===== src/rtl/demux1to4_32bit_reg.sv =====
// demux1to4_32bit_reg
// Routes one write stream into four independent single-entry lane buffers.
// Each lane holds one word plus a valid flag. It can be refilled in the same
// cycle it is drained, so a lane can take one word every cycle with no gap.
// Every accepted word bumps an 8-bit wrapping counter for its lane.

module demux1to4_32bit_reg #(
    parameter int WIDTH = 32
) (
    input  logic             Clk,
    input  logic             Reset,
    input  logic [WIDTH-1:0] In,
    input  logic [1:0]       Sel,
    input  logic             InValid,
    output logic             InReady,
    output logic [WIDTH-1:0] Out0,
    output logic [WIDTH-1:0] Out1,
    output logic [WIDTH-1:0] Out2,
    output logic [WIDTH-1:0] Out3,
    output logic [3:0]       OutValid,
    input  logic [3:0]       OutReady,
    output logic [31:0]      LaneCount
);

    logic [WIDTH-1:0] laneData [4];
    logic [3:0]       laneValid;
    logic [7:0]       laneCnt  [4];
    logic             accept;
    logic [3:0]       acceptLane;
    logic [3:0]       drainLane;

    // The selected lane can take a word when it is empty or is being emptied this cycle; never during reset
    always_comb begin
        InReady = (!laneValid[Sel] || OutReady[Sel]) && !Reset;
    end

    // Decode the accept into a one-hot lane strobe and find which full lanes are being consumed
    always_comb begin
        accept            = InValid && InReady;
        acceptLane        = 4'b0000;
        if (accept) begin
            acceptLane[Sel] = 1'b1;
        end
        drainLane         = laneValid & OutReady;
    end

    // Lane storage: a refill takes priority over a drain so the lane stays valid; a plain drain keeps the data
    always_ff @(posedge Clk) begin
        if (Reset) begin
            laneValid <= 4'b0000;
            for (int k = 0; k < 4; k++) begin
                laneData[k] <= '0;
                laneCnt[k]  <= 8'd0;
            end
        end else begin
            for (int k = 0; k < 4; k++) begin
                if (acceptLane[k]) begin
                    laneData[k]  <= In;
                    laneValid[k] <= 1'b1;
                    laneCnt[k]   <= laneCnt[k] + 8'd1;
                end else if (drainLane[k]) begin
                    laneValid[k] <= 1'b0;
                end
            end
        end
    end

    // Drive the outputs straight from the lane registers
    always_comb begin
        Out0      = laneData[0];
        Out1      = laneData[1];
        Out2      = laneData[2];
        Out3      = laneData[3];
        OutValid  = laneValid;
        LaneCount = {laneCnt[3], laneCnt[2], laneCnt[1], laneCnt[0]};
    end

endmodule


===== config.mk =====
export PLATFORM = ihp-sg13g2
export DESIGN_NAME = demux1to4_32bit_reg
export DESIGN_NICKNAME = d
export VERILOG_FILES = /design/src/rtl/demux1to4_32bit_reg.sv
export SDC_FILE = /design/constraint.sdc
export NUM_CORES = 1
export LEC_CHECK = 0
export BUFFER_PORTS_ARGS = -buffer_cell sg13g2_buf_1
export CAP_MARGIN = 20
export CORE_ASPECT_RATIO = 1.1
export CORE_MARGIN = 22
export CORE_UTILIZATION = 30
export DETAILED_ROUTE_END_ITERATION = 12
export GPL_ROUTABILITY_DRIVEN = 1
export GPL_TIMING_DRIVEN = 0
export SLEW_MARGIN = 20
export SYNTH_ARGS = -nofsm -noshare
export SYNTH_HDL_FRONTEND = slang
export SYNTH_SLANG_ARGS = --single-unit

===== constraint.sdc =====
create_clock -name Clk -period 1.1 [get_ports Clk]
set_clock_uncertainty 0.05 [all_clocks]
set_input_delay 0.22 -clock Clk [delete_from_list [all_inputs] [get_ports Clk]]
set_output_delay 0.22 -clock Clk [all_outputs]
set_load 0.02 [all_outputs]

==> results list <==
- The run finished, with violations left.
- Violations in the final reports: max-fanout violations, negative setup slack
- Number of pins with negative max-slew slack in the final report: 0
* Power Dens Cells: 783 nW/um2
- Sum of Metal4 wire segment lengths after detailed routing: between 900 and 1000 um
- Clock tree synthesis selected as its root buffer the cell buf_8.
- Largest net degree at the start of global routing: 17
* Type of destination of the critical path: output port
- Amount of wire on Metal3 after detailed routing: 16700 um
* Cell depth of the worst hold path: 3
- The number of hold violations in the final report came to 0.
- Initial Utilization: around 31%
- Most instantiated library cell after synthesis: nand2_1
- Global routing consumed, on the Metal4 layer, 0.136% of the routing resources.
* Number of max-fanout violations in the final report: 1
* Inserted Clock Buffers: 49
- Across the run, the number of max-cap violations was 0.
- TritonCTS built the clock tree.
- Die Area: 64000 um2
- Clock-pin slew was measured on the worst setup and hold paths at roughly 0.03 ns.
* Detailed placement HPWL: roughly 30000 um
* WL Metal2: around 21000 um
- Fillers: between 2000 and 3000
* Number of cells traversed by the worst register-to-register path: 10
- Following the worst setup path forward leads to its endpoint at InReady.
- Post-route DRC: 0
- H-tree depth reported by CTS: 5
* Signal arrival time at the worst endpoint: 1.14 ns
* Port-buffer cells: 202
* Height of the chip: ~260 um
* Maximum clock frequency: roughly 0.71 GHz
- In the final design database the tool counted 1322 nets.
* Overall die width: between 200 and 250 um
- DR pass1 iterations: 6
- For this design, the sink count on the clock tree is 164.
* Post-synthesis register bit count: between 150 and 200
- Sorting the synthesized cells by area gives the leading types as dfrbpq_1 (61%), nand2_1 (15%), a21oi_1 (9.3%).
- The largest total area in the synthesized netlist belongs to dfrbpq_1.
* Ant. Diodes: 0
- Setup slack of the most critical reg-to-reg path: -0.14 ns
- For this design the static power due to leakage is 1.55 uW.
- After floorplanning, the core was divided into 57 placement rows.
* Category of the critical setup timing path: register to output port
* Count of routing violations after the opening detailed-route iteration: 316
- Placer congestion estimate: 0.532
- The via count of the first global-routing pass is 6985.
- Summed over its instances, the top area cell type makes up 61.3% of the synthesized netlist area.
- Tap cells: 0
- Synthesis produced 759 cells.
- Req. time, crit path: between 0.8 and 0.9 ns
- Overflow after GRT: 0
* Mean post-synth cell area: 17.3 um2
- STA classifies the critical path startpoint as a register.
* Initial antenna violation count: 0
- 206 I/O pins were placed.
- Post-layout power: 15800 uW
* Slew @ Worst Pin: 0.285 ns
* Origin of the worst setup path: OutValid[2]
- Average wire length per cell after detail routing: ~30 um
- The final route contains 6728 vias.
- Clock latency on the worst-skew pair, taken at its later pin, is 0.37 ns.
- After detailed routing, the number of vias per cell comes to 5.24.
- Fraction of final layout cells with drive strength greater than 1: 19.9%
* All-layer global routing usage: 7.99%
- Summed over all layers, the routed wires come to 38800 um.
- Maximum root-to-sink buffer count: 3
- Metal2 track demand over resource: 20.5%
- Min setup slack post-route: -0.313 ns
* Critical path fanouts, max: 2
* Area delta synth->final: 53.7%
* Post-route setup TNS: -7.34 ns
- FF-to-FF Start: OutValid[1]
* Main synth FF type: dfrbpq_1
* Final cycle utilization of the critical path: 128%
* Setup repair after global routing missed its margin: true
- Placed cell count: 1170
- Distinct cell type count after synthesis: 29
* Share of synthesized area occupied by flip-flops and latches: approximately three fifths
- Wire length of the first global-routing pass: between 50000 and 60000 um
- Final-layout worst hold slack: 0.0380 ns
- Warning count from the yosys run: 1
- Cells fill between 40% and 50% of the core in the end.
- Antenna Violating Nets Remaining: 0
- Top cell types by occurrence after synthesis: nand2_1 (265), dfrbpq_1 (164), a21oi_1 (135), nor2_1 (35), buf_1 (30)
- Measured against its own limit, the worst slew margin works out to 88.6%.
- Tmin final: 1.41 ns
- Largest vdd supply drop: between 20 and 30 mV
- Number of standard cells in the final layout excluding fillers: 1283
* GR Metal3 Demand/Resource: about an eighth
- Worst hold path type: primary input to register
- Core area: 42800 um2
* Setup violations, final: 121
* Post-synthesis instance area: 13100 um2
- Highest-utilization routing layer at the global route stage: Metal2
* Worst reg2reg endpoint: laneData[1][27]
-- critical path, stage by stage, from the launching register on --
cell and delay, ns:
dfrbpq_2 0.19, nor2b_2 0.09, buf_2 0.08, buf_8 0.07, mux4_1 0.18, nor2_1 0.06, buf_2 0.11
-- flip-flops by register name (all words and copies together) (netlist names) --
name,flops
OutValid,4
laneData,128
laneCnt,32
-- how the worst min path moves through the flow --
stage / startpoint / end / slack (ns)
2_1_floorplan: In[31] / laneData[0][31] / 0.28
3_3_place_gp: laneData[2][13] / laneData[2][13] / 0.23
3_5_place_dp: laneData[1][18] / laneData[1][18] / 0.24
4_1_cts: In[21] / laneData[1][21] / 0.0009
5_1_grt: In[19] / laneData[2][19] / 0.0004
6_report: In[7] / laneData[1][7] / 0.04
-- area by class of cell --
type | instances | area (um2) | area share (%)
clock buffer | 49 | 1500 | 7.47
sequential | 164 | 8040 | 39.9
multi-input combinational | 527 | 4990 | 24.8
buffer | 52 | 898 | 4.46
tie | 164 | 1190 | 5.91
timing repair buffer | 314 | 3440 | 17.1
clock inverter | 4 | 21.8 | 0.108
inverter | 9 | 49.0 | 0.243
-- where the power goes --
group / switching, uW / total, uW / internal (uW)
Sequential: 60.3 / 8340 / 8280
Clock: 2060 / 6380 / 4320
Combinational: 612 / 1040 / 433
-- repair_timing --
item / 4_1_cts / 5_1_grt
setup buffers: 38 / 11
cloned: 0 / 0
resized for setup: 200 / 76
endpoints found under the hold margin: 23 / 12
setup endpoints to repair: 147 / 162
pin swaps: 17 / 22
hold buffers: 9 / 8
-- layer usage --
layer | vias to the layer above | part of all wire (%)
Metal3 | 95 | 43
Metal4 | 0 | 2.6
Metal5 | - | 0
Metal1 | 3498 | -
Metal2 | 3135 | 55
-- stage by stage --
step / cell area, um2 / setup WS [ns]
after floorplan: 14300 / 0.0115
final: 20100 / -0.313
after CTS: 19400 / -0.340
after global placement: 15800 / -0.322
after global routing: 20100 / -0.400
after detailed placement: 16100 / -0.700
-- cells in the final DEF, fill, tap and decap left out, types with 7 or more instances in the layout --
cell and instances:
a21oi_1 100, a21oi_2 35, buf_1 248, buf_16 36
buf_2 29, buf_4 15, buf_8 70, dfrbpq_1 161
dlygate4sd3_1 17, inv_1 13, nand2_1 220, nand2_2 46
nand4_1 8, nor2_1 31, nor2b_1 7, nor3_1 7
nor4_2 10, tiehi 164, xnor2_1 22
-- cell families (layout without fill, tap and decap cells) --
| logic type | Yosys count | in the layout | synth area share (%) |
|---|---|---|---|
| AOI/OAI and AO/OA | 141 | 141 | 9.79 |
| xor gates and xnor gates | 22 | 22 | 2.44 |
| buffers and inverters | 67 | 428 | 4.24 |
| DFF | 164 | 164 | 61.3 |
| muxes | 5 | 5 | 0.845 |
| other | 1 | 164 | 0.0554 |
| and+or+nand+nor | 359 | 359 | 21.3 |
Power figures use the tool's default switching activity.
